==> config.mk <==
export PLATFORM = asap7
export DESIGN_NAME = keypad_scanner
export DESIGN_NICKNAME = d
export VERILOG_FILES = /design/src/rtl/keypad_pkg.sv /design/src/rtl/keypad_debounce_fsm.sv /design/src/rtl/keypad_scanner.sv
export SDC_FILE = /design/constraint.sdc
export NUM_CORES = 1
export LEC_CHECK = 0
export ABC_AREA = 0
export BUFFER_PORTS_ARGS = -buffer_cell BUFx3_ASAP7_75t_R
export CAP_MARGIN = 20
export CORE_UTILIZATION = 30
export CORNER = TC
export DETAILED_ROUTE_END_ITERATION = 12
export GPL_TIMING_DRIVEN = 0
export PLACE_DENSITY = 0.49
export SLEW_MARGIN = 0
export SYNTH_ARGS = -nofsm -noshare
export SYNTH_HDL_FRONTEND = slang
export SYNTH_SLANG_ARGS = --single-unit
==> constraint.sdc <==
# times in ps, capacitances in fF
create_clock -name clk -period 590 [get_ports clk]
set_clock_uncertainty 5 [all_clocks]
set_input_delay 29.5 -clock clk [delete_from_list [all_inputs] [get_ports clk]]
set_output_delay 29.5 -clock clk [all_outputs]
set_load 2 [all_outputs]
==> src/rtl/keypad_pkg.sv <==
// keypad_pkg
// Shared definitions for the 4x4 hex keypad scanner and its debounce FSM.
//   - Debounce FSM state encodings (IDLE / CAND / HELD).
//   - Frame-result enum (NONE / SINGLE / MULTI).
//   - Row/column to hex-code key map and a lookup helper.
//   - Command key codes used when KEYPAD_CMD_KEYS_EN is defined.
// No ports; imported with "import keypad_pkg::*".

package keypad_pkg;

    // Debounce FSM states, kept as plain constants so older tools accept them.
    typedef logic [1:0] fsm_state_t;
    localparam fsm_state_t ST_IDLE = 2'd0;
    localparam fsm_state_t ST_CAND = 2'd1;
    localparam fsm_state_t ST_HELD = 2'd2;

    // Outcome of one full four-column scan.
    typedef enum logic [1:0] {
        FRAME_NONE   = 2'd0,
        FRAME_SINGLE = 2'd1,
        FRAME_MULTI  = 2'd2
    } frame_result_t;

    localparam logic [3:0] KEY_BACKSPACE = 4'hE;
    localparam logic [3:0] KEY_ENTER     = 4'hF;

    // Indexed by {row, col}. Row 0 is the top of the keypad:
    //   row0: 1 2 3 A
    //   row1: 4 5 6 B
    //   row2: 7 8 9 C
    //   row3: E 0 F D
    localparam logic [15:0][3:0] KEY_MAP = {
        4'hD, 4'hF, 4'h0, 4'hE,
        4'hC, 4'h9, 4'h8, 4'h7,
        4'hB, 4'h6, 4'h5, 4'h4,
        4'hA, 4'h3, 4'h2, 4'h1
    };

    function automatic logic [3:0] key_lookup(input logic [1:0] row, input logic [1:0] col);
        return KEY_MAP[{row, col}];
    endfunction

endpackage

==> src/rtl/keypad_debounce_fsm.sv <==
// keypad_debounce_fsm
// Press/release debouncer for the keypad scanner. Advances once per frame
// evaluation: a key must be seen alone for DEBOUNCE_SCANS consecutive frames
// to be accepted, and the pad must read empty for DEBOUNCE_SCANS consecutive
// frames before another key can be accepted.
// Ports:
//   clk, rst        clock, synchronous active-low reset
//   eval_strobe     one-cycle strobe on the frame evaluation edge
//   frame_result    NONE / SINGLE / MULTI for the frame being evaluated
//   frame_code      hex code of the key when frame_result is SINGLE
//   accept          combinational, high on the evaluation edge that accepts a key
//   accept_code     code of the accepted key (valid while accept is high)

module keypad_debounce_fsm
    import keypad_pkg::*;
#(
    parameter int DEBOUNCE_SCANS = 4
) (
    input  logic          clk,
    input  logic          rst,
    input  logic          eval_strobe,
    input  frame_result_t frame_result,
    input  logic [3:0]    frame_code,
    output logic          accept,
    output logic [3:0]    accept_code
);

    localparam logic [3:0] DEB_TARGET = 4'(DEBOUNCE_SCANS);

    fsm_state_t state_q, state_d;
    logic [3:0] cand_q, cand_d;
    logic [3:0] cnt_q, cnt_d;
    logic [3:0] rel_q, rel_d;

    // Next-state logic. accept is produced here so the top level can register
    // key_valid/value on the same edge the FSM moves into HELD.
    always_comb begin
        state_d     = state_q;
        cand_d      = cand_q;
        cnt_d       = cnt_q;
        rel_d       = rel_q;
        accept      = 1'b0;
        accept_code = cand_q;

        if (eval_strobe) begin
            case (state_q)
                ST_IDLE: begin
                    if (frame_result == FRAME_SINGLE) begin
                        cand_d = frame_code;
                        cnt_d  = 4'd1;
                        if (DEB_TARGET == 4'd1) begin
                            accept      = 1'b1;
                            accept_code = frame_code;
                            state_d     = ST_HELD;
                            rel_d       = 4'd0;
                        end else begin
                            state_d = ST_CAND;
                        end
                    end
                end

                ST_CAND: begin
                    if (frame_result == FRAME_SINGLE) begin
                        if (frame_code == cand_q) begin
                            cnt_d = cnt_q + 4'd1;
                            if (cnt_q + 4'd1 == DEB_TARGET) begin
                                accept      = 1'b1;
                                accept_code = cand_q;
                                state_d     = ST_HELD;
                                rel_d       = 4'd0;
                            end
                        end else begin
                            // A different key restarts the count rather than dropping to IDLE.
                            cand_d = frame_code;
                            cnt_d  = 4'd1;
                        end
                    end else begin
                        state_d = ST_IDLE;
                        cnt_d   = 4'd0;
                    end
                end

                ST_HELD: begin
                    // Anything other than an empty pad (including rollover) keeps us
                    // here and restarts the release count, so no second event fires.
                    if (frame_result == FRAME_NONE) begin
                        if (rel_q + 4'd1 == DEB_TARGET) begin
                            state_d = ST_IDLE;
                            rel_d   = 4'd0;
                            cnt_d   = 4'd0;
                        end else begin
                            rel_d = rel_q + 4'd1;
                        end
                    end else begin
                        rel_d = 4'd0;
                    end
                end

                default: begin
                    state_d = ST_IDLE;
                    cnt_d   = 4'd0;
                    rel_d   = 4'd0;
                end
            endcase
        end
    end

    // State and counter registers.
    always_ff @(posedge clk) begin
        if (!rst) begin
            state_q <= ST_IDLE;
            cand_q  <= 4'd0;
            cnt_q   <= 4'd0;
            rel_q   <= 4'd0;
        end else begin
            state_q <= state_d;
            cand_q  <= cand_d;
            cnt_q   <= cnt_d;
            rel_q   <= rel_d;
        end
    end

endmodule

==> src/rtl/keypad_scanner.sv <==
// keypad_scanner
// Scans a 4x4 hex keypad by driving one column low at a time and sampling the
// rows, debounces presses and shifts each accepted digit into a 32-bit entry
// register (most recent digit in value[3:0]).
// Optional feature macro: KEYPAD_CMD_KEYS_EN
//   defined   : E(*) is backspace, F(#) is enter (pulses value_ready, value kept)
//   undefined : all keys shift in and value_ready pulses with every key_valid
// Ports:
//   clk          system clock
//   rst          synchronous active-low reset
//   row_in[3:0]  keypad rows, active-low, asynchronous
//   col_out[3:0] column drive, active-low one-hot
//   clear        synchronous pulse, zeroes value
//   key_valid    one-cycle pulse per accepted key
//   key_code     code of the last accepted key
//   value[31:0]  entry register
//   value_ready  one-cycle pulse (see macro above)

module keypad_scanner
    import keypad_pkg::*;
#(
    parameter int SCAN_DIV       = 10_000,
    parameter int DEBOUNCE_SCANS = 4
) (
    input  logic        clk,
    input  logic        rst,
    input  logic [3:0]  row_in,
    output logic [3:0]  col_out,
    input  logic        clear,
    output logic        key_valid,
    output logic [3:0]  key_code,
    output logic [31:0] value,
    output logic        value_ready
);

    localparam int              DIV_W    = $clog2(SCAN_DIV);
    localparam logic [DIV_W-1:0] DIV_LAST = DIV_W'(SCAN_DIV - 1);

    logic [3:0]       sync1_q, sync1_d;
    logic [3:0]       sync2_q, sync2_d;
    logic [DIV_W-1:0] div_q, div_d;
    logic [1:0]       col_idx_q, col_idx_d;
    logic [1:0]       hits_q, hits_d;
    logic [3:0]       acc_code_q, acc_code_d;
    logic             key_valid_q, key_valid_d;
    logic [3:0]       key_code_q, key_code_d;
    logic [31:0]      value_q, value_d;
    logic             value_ready_q, value_ready_d;

    logic             sample;
    logic             eval_strobe;
    logic [3:0]       col_lows;
    logic [2:0]       col_hits;
    logic [1:0]       col_row;
    logic [1:0]       frame_hits;
    logic [3:0]       frame_code;
    frame_result_t    frame_result;
    logic             accept;
    logic [3:0]       accept_code;
    logic [31:0]      value_base;

    // Two-flop synchronizer on the raw row pins.
    always_comb begin
        sync1_d = row_in;
        sync2_d = sync1_q;
    end

    // Dwell divider and column rotation. Rows are sampled on the last cycle of
    // each dwell, which leaves the synchronizer time to settle after the
    // column changes; the same edge moves on to the next column.
    always_comb begin
        sample      = (div_q == DIV_LAST);
        eval_strobe = sample && (col_idx_q == 2'd3);
        div_d       = sample ? '0 : div_q + DIV_W'(1);
        col_idx_d   = sample ? col_idx_q + 2'd1 : col_idx_q;
        col_out     = ~(4'b0001 << col_idx_q);
    end

    // Frame accumulation. hits saturates at 2 (meaning "two or more"), and the
    // code is only meaningful while exactly one intersection has been seen.
    always_comb begin
        col_lows = ~sync2_q;
        col_hits = 3'd0;
        col_row  = 2'd0;
        for (int r = 0; r < 4; r++) begin
            if (col_lows[r]) begin
                col_hits = col_hits + 3'd1;
                col_row  = 2'(r);
            end
        end

        if (col_hits == 3'd0) begin
            frame_hits = hits_q;
            frame_code = acc_code_q;
        end else if (col_hits == 3'd1 && hits_q == 2'd0) begin
            frame_hits = 2'd1;
            frame_code = key_lookup(col_row, col_idx_q);
        end else begin
            frame_hits = 2'd2;
            frame_code = acc_code_q;
        end

        case (frame_hits)
            2'd0:    frame_result = FRAME_NONE;
            2'd1:    frame_result = FRAME_SINGLE;
            default: frame_result = FRAME_MULTI;
        endcase

        hits_d     = hits_q;
        acc_code_d = acc_code_q;
        if (sample) begin
            hits_d     = eval_strobe ? 2'd0 : frame_hits;
            acc_code_d = eval_strobe ? 4'd0 : frame_code;
        end
    end

    keypad_debounce_fsm #(
        .DEBOUNCE_SCANS (DEBOUNCE_SCANS)
    ) u_debounce (
        .clk          (clk),
        .rst          (rst),
        .eval_strobe  (eval_strobe),
        .frame_result (frame_result),
        .frame_code   (frame_code),
        .accept       (accept),
        .accept_code  (accept_code)
    );

    // Entry register update. clear zeroes the base first so a coinciding
    // accept lands on an empty register.
    always_comb begin
        key_valid_d   = accept;
        key_code_d    = accept ? accept_code : key_code_q;
        value_base    = clear ? 32'h0 : value_q;
        value_d       = value_base;
        value_ready_d = 1'b0;
        if (accept) begin
`ifdef KEYPAD_CMD_KEYS_EN
            if (accept_code == KEY_BACKSPACE) begin
                value_d = {4'h0, value_base[31:4]};
            end else if (accept_code == KEY_ENTER) begin
                value_ready_d = 1'b1;
            end else begin
                value_d = {value_base[27:0], accept_code};
            end
`else
            value_d       = {value_base[27:0], accept_code};
            value_ready_d = 1'b1;
`endif
        end
    end

    // All state registers, reset together so a reset mid-scan or mid-debounce
    // leaves nothing behind.
    always_ff @(posedge clk) begin
        if (!rst) begin
            sync1_q       <= 4'hF;
            sync2_q       <= 4'hF;
            div_q         <= '0;
            col_idx_q     <= 2'd0;
            hits_q        <= 2'd0;
            acc_code_q    <= 4'd0;
            key_valid_q   <= 1'b0;
            key_code_q    <= 4'd0;
            value_q       <= 32'h0;
            value_ready_q <= 1'b0;
        end else begin
            sync1_q       <= sync1_d;
            sync2_q       <= sync2_d;
            div_q         <= div_d;
            col_idx_q     <= col_idx_d;
            hits_q        <= hits_d;
            acc_code_q    <= acc_code_d;
            key_valid_q   <= key_valid_d;
            key_code_q    <= key_code_d;
            value_q       <= value_d;
            value_ready_q <= value_ready_d;
        end
    end

    assign key_valid   = key_valid_q;
    assign key_code    = key_code_q;
    assign value       = value_q;
    assign value_ready = value_ready_q;

endmodule

Word-level counts from Yosys, hierarchy flattened
Memories as Yosys holds them, arrays and structs flattened.
Cells that the tools add are included.

cells by class
  $add $sub $neg = 7
  magnitude comparators = 1
  equality and inequality tests = 19
  shift-type cells = 1
  multiplexer cells = 46
  bitwise gates (word level) = 4
  reduce and logical (&&, ||, !) cells = 14

operators with widths
  operator                                            number
  2-to-1 mux 4 bit                                    17
  2-to-1 mux 32 bit                                   2
  case mux 4 bit (3 select lines)                     2
  2-to-1 mux 2 bit                                    11
  adder 14 x 1 -> 14 bit, second input constant       1
  == test 14 bit, second input constant               1
  != test 2 x 1 -> 1 bit, second input constant       6
  AND reduction 5 bit                                 2
  adder 3 x 1 -> 3 bit, second input constant         3
  2-to-1 mux 3 bit                                    3
  adder 4 x 1 -> 4 bit, second input constant         2
  == test 4 x 3 -> 1 bit, second input constant       2
  zero test 2 bit                                     4
  2-to-1 mux 1 bit                                    8
  NOT 4 bit                                           2
  case mux 4 bit (2 select lines)                     1
  == test 2 x 1 -> 1 bit, second input constant       3
  != test 3 bit, second input constant                2
  case mux 2 bit (3 select lines)                     1
  AND reduction 6 bit                                 1
  < comparator 4 x 5 -> 1 bit, second input constant  1
  == test 2 bit, second input constant                2
  == test 4 bit                                       1
  case mux 2 bit (2 select lines)                     1
  10 further kinds                                    13

storage, ports and cells
  register bits = 82
  bits in read-only memories = 64
  input bits = 7
  output and inout bits = 42
  word-level logic and storage cells = 108
  memories = 1

memories
  memory           words  width  rd ports  clocked after memory_dff  write ports  line              source
  (no name shown)  16     4      1         0                         0            keypad_pkg.sv:40  return KEY_MAP[{row, col}];

Depth between registers and ports, before layout
  word-level depth = 19
  depth in mapped cells = 12
  mapped depth without buffers = 9

Modules after synthesis
Synthesis repeated with hierarchy kept, for this count alone.

unflattened totals
  cells, all modules = 435
  area, all modules = 56.191 um^2

modules (own cells, without submodules)
  module               instances  cells each  area an instance (um^2)  seq. area each (um^2)
  keypad_scanner       1          312         41.072                   19.537
  keypad_debounce_fsm  1          123         15.119                   4.082

Worst setup path after synthesis
No wires, ideal clock.

  path kind = reg-to-reg
  start point = register div_q[0]
  end point = register div_q[13]
  setup time = 17.4 ps
  data arrival time = 372.1 ps
  required time = 567.6 ps
  slack = 195.4 ps
  cell stages (with the launch flop) = 10
  path buffers = 0
  clock period less this slack = 394.6 ps
  cells stage by stage = DFFHQNx1 > OR4x1 > OR3x1 > OR2x2 > OR3x1 > OR2x2 > OR3x1 > OR2x2 > XOR2x2 > AND2x2

on the way
  word-level cells in the longest chain between the ends = 2
  elaborated cells between the ends (all ways) = 3
  classes of those cells = 1 x add/sub; 1 x eq/ne; 1 x reduce/logical

RTL lines
  item                                                                            line                   source
  from (decl)                                                                     keypad_scanner.sv:41   logic [DIV_W-1:0] div_q, div_d;
  from (signal assigned)                                                          keypad_scanner.sv:170  div_q <= div_d;
  parallel branches: the longest is 2 deep, another holds adder 14 x 1 -> 14 bit  --

Parallel ways; which one is timed is not known.
A chain may end at the register's enable or synchronous reset.

Final worst setup path
  start point = register sync2_q[3]
  end point = register u_debounce.rel_q[1]

on the way
  word-level cells in the longest chain between the ends = 11
  elaborated cells between the ends (all ways) = 23
  classes of those cells = 6 x eq/ne; 10 x mux; 1 x bitwise; 5 x reduce/logical; 1 x memory

RTL lines
  item                                                                               line                        source
  from (decl)                                                                        keypad_scanner.sv:40        logic [3:0] sync2_q, sync2_d;
  from (signal assigned)                                                             keypad_scanner.sv:169       sync2_q <= sync2_d;
  NOT 4 bit *                                                                        keypad_scanner.sv:82        col_lows = ~sync2_q;
  parallel branches: the longest is 10 deep, another holds memory read (16 x 4 bit)  --
  to (signal assigned)                                                               keypad_debounce_fsm.sv:119  rel_q <= rel_d;
  to (decl)                                                                          keypad_debounce_fsm.sv:33   logic [3:0] rel_q, rel_d;

Every way passes the cells marked *. The select of a mux whose other input is x is not followed.

==> flow_summary.toml <==
[run_status]
status = "finished clean"

[worst_setup_path]
start_kind = "flop"
crit_buf_inv = 3
timing_worst_setup_path_type = "flop to flop"
cp-startpoint = "sync2_q[3]"
critPathMaxFanout = 10
max_stage_delay_ps = 65
crit_path_end_kind = "flop"
cp_top_family = "compound AO/OA/AOI/OAI gates"
crit_chain = "BUFx2 > AND4x1 > OA31x2 > BUFx4f > AND2x2 > AO21x2 > AOI221x1 > AO32x1 > BUFx3 > OA211x2 > OR2x2"
cp_data_arrival_time_ps = 469
cp.required_ps = 647
slowest_stage = "DFFHQNx1"
r2r_start = "sync2_q[3]"

[placement]
port_buffers = 47
place_ws_ps = 178
placed_area_um2 = 69.6
dpl.hpwl_um = 872
place.gp.congestion = 0.541

[synth]
ys_types = 38
yosysSeqAreaShare_pct = 37.9
yosysMostFrequentCell = "DFFHQNx1"
netlist_top_cells_area = "DFFHQNx1, AOI211x1, AND2x2"
syn_area_um2 = 62.4
avgSynthCellArea_um2 = 0.131
syn_nets = 485
ys.flop_type = "DFFHQNx1"
async_flop_share_pct = 0
ys_ff_latch = 81
yosysWarnings = 1
synth_top_area_cell = "DFFHQNx1"
synthCells = 478
synth_top_area_share_pct = 37.9
netlist_top_cells_count = "DFFHQNx1, INVx1, AND2x2, NAND2x1"

[job]
maxCapViolations = 0

[clock_tree]
cts_hold_buffers = 8
tritoncts = "built"
clk_path_buf_depth = 2
clock-sinks = 81
h-tree-depth = 3
cts_setup_buffers = 0
path_clk_slew_ps = 26
cts_resized = 0
clock_latency_ps = 66
cts_buffers = 9
ctsRootBufferMaster = "BUFx4"

[sta]
final-setup-viol-count = 0
drv_slew = 0
finalCriticalPeriod_ps = 412
setup_tns_ps = 0
grt_setup_unrepaired = "false"
setup_slack_ps = 178
fmax_mhz = 2420
period_share_pct = 69.9
relSlewSlack_pct = 70.2
whs_ps = 10.6
tightest_slew_ps = 95.3
hold_viol = 0

[grt]
grt_max_degree = 14
grt_pass1_wl_um = 1880
grt.total_usage_pct = 5.48
grt_pass1_vias = 3950
gr-total-overflow = 0

[cells_and_area]
fin_area_um2 = 72.2
drive_gt1_share_pct = 38.6
synthToLayoutAreaGrowth_pct = 15.7
antenna_cells = 0
layout.nets = 551

[detailed_routing]
vias_per_cell = 6.22
drc = 0
wl_m3_um = 538
post_drt_wl_per_cell_um = 1.77
wl_m2_um = 512
first_iter_violations = 102
drt_wl_total_um = 1160
dr_wl_m4_um = 89
dr_total_vias = 4077
dr.pass1.iters = 3
ant_nets = 0

[min_path]
holdCritPathClass = "input port to flop"
worstHoldStart = "row_in[0]"

[floorplanning]
core_um2 = 206
die_area_um2 = 270
die_y_um = 16.4
pin_count = 49
rows = 53
initial_core_util_pct = 30.4
die_w_um = 16.4

[power_and_ir_drop]
p_leak_nw = 73.3
vdd_drop_max_v = 0.00128
p_per_area_nw_per_um2 = 4290
[flip-flops by register name, indices dropped and copies added (netlist names)]
name,cells
acc_code_q,4
col_idx_q,2
div_q,14
hits_q,2
key_code,4
key_valid,1
sync1_q,4
sync2_q,4
u_debounce.cand_q,4
u_debounce.cnt_q,4
u_debounce.rel_q,4
u_debounce.state_q,2
value,32
[tightest hold or removal path, cell delays in order]
cell and delay [ps]:
BUFx2 15, BUFx3 16, BUFx2 17, OR2x2 21
[logic make-up (layout without fill, tap and decap cells)]
logic type	after synthesis	count (layout)	synth area share [%]
buffers and inverters	90	161	9.09
xor gates and xnor gates	6	6	1.54
AOI/OAI and AO/OA	104	104	21.9
DFF	81	81	37.9
and+or+nand+nor	197	197	29.6
[placed cells by master, fill, tap and decap left out, types with 4 or more instances in the layout]
| cell | n |
|---|---|
| OR4x1 | 4 |
| OAI21x1 | 10 |
| BUFx4 | 9 |
| NOR3x1 | 4 |
| OR3x1 | 15 |
| AOI21x1 | 4 |
| AO21x1 | 16 |
| BUFx2 | 21 |
| AND3x1 | 29 |
| OA21x2 | 22 |
| AOI211x1 | 29 |
| OA211x2 | 8 |
| BUFx4f | 5 |
| INVx1 | 61 |
| BUFx3 | 52 |
| DFFHQNx1 | 81 |
| NOR2x1 | 20 |
| AND2x2 | 51 |
| AND4x1 | 8 |
| BUFx6f | 7 |
| NAND2x1 | 36 |
| OR2x2 | 18 |
| AO32x1 | 4 |
| OAI22x1 | 4 |
[per-layer routing]
metal | part of all wire, % | global-route usage, % | up-vias
M7 | 0 | 0 | -
M2 | 44 | 12.8 | 2171
M6 | 0 | 0 | 0
M4 | 7.7 | 2.47 | 17
M5 | 1.4 | 1.04 | 0
M3 | 46 | 10.5 | 156
M1 | - | - | 1733
[worst paths after layout]
kind	endpoint	slack, ps	depth (start not counted)
worst max-delay path	u_debounce.rel_q[1]	178	11
worst min-delay path	sync1_q[0]	11	4
worst max register to register	u_debounce.rel_q[1]	178	11
worst min register to register	sync2_q[1]	40	1
[power breakdown]
part | switching [mW] | internal (mW)
sequential | 0.00109 | 0.162
clock | 0.0588 | 0.0609
combinational | 0.0148 | 0.0118
total | 0.0747 | 0.235
[cell type report]
| type | count | area (um2) |
|---|---|---|
| clock buffer | 14 | 1.87 |
| multi-input combinational | 307 | 33.1 |
| tap | 106 | 3.09 |
| buffer | 28 | 2.95 |
| timing repair buffer | 55 | 4.69 |
| sequential | 81 | 23.6 |
| inverter | 62 | 2.73 |
| fill | 1005 | 133 |
| clock inverter | 2 | 0.175 |
[stage by stage]
stage | util, % | total power, mW | instances
floorplan | - | 0.193 | 478
global placement | 33.9 | 0.196 | 631
detailed placement | 33.9 | 0.196 | 631
CTS | 35.1 | 0.313 | 655
global route | 35.1 | 0.319 | 655
finish | 35.1 | 0.310 | 655
Note: power is estimated with default switching activity, not from simulation.
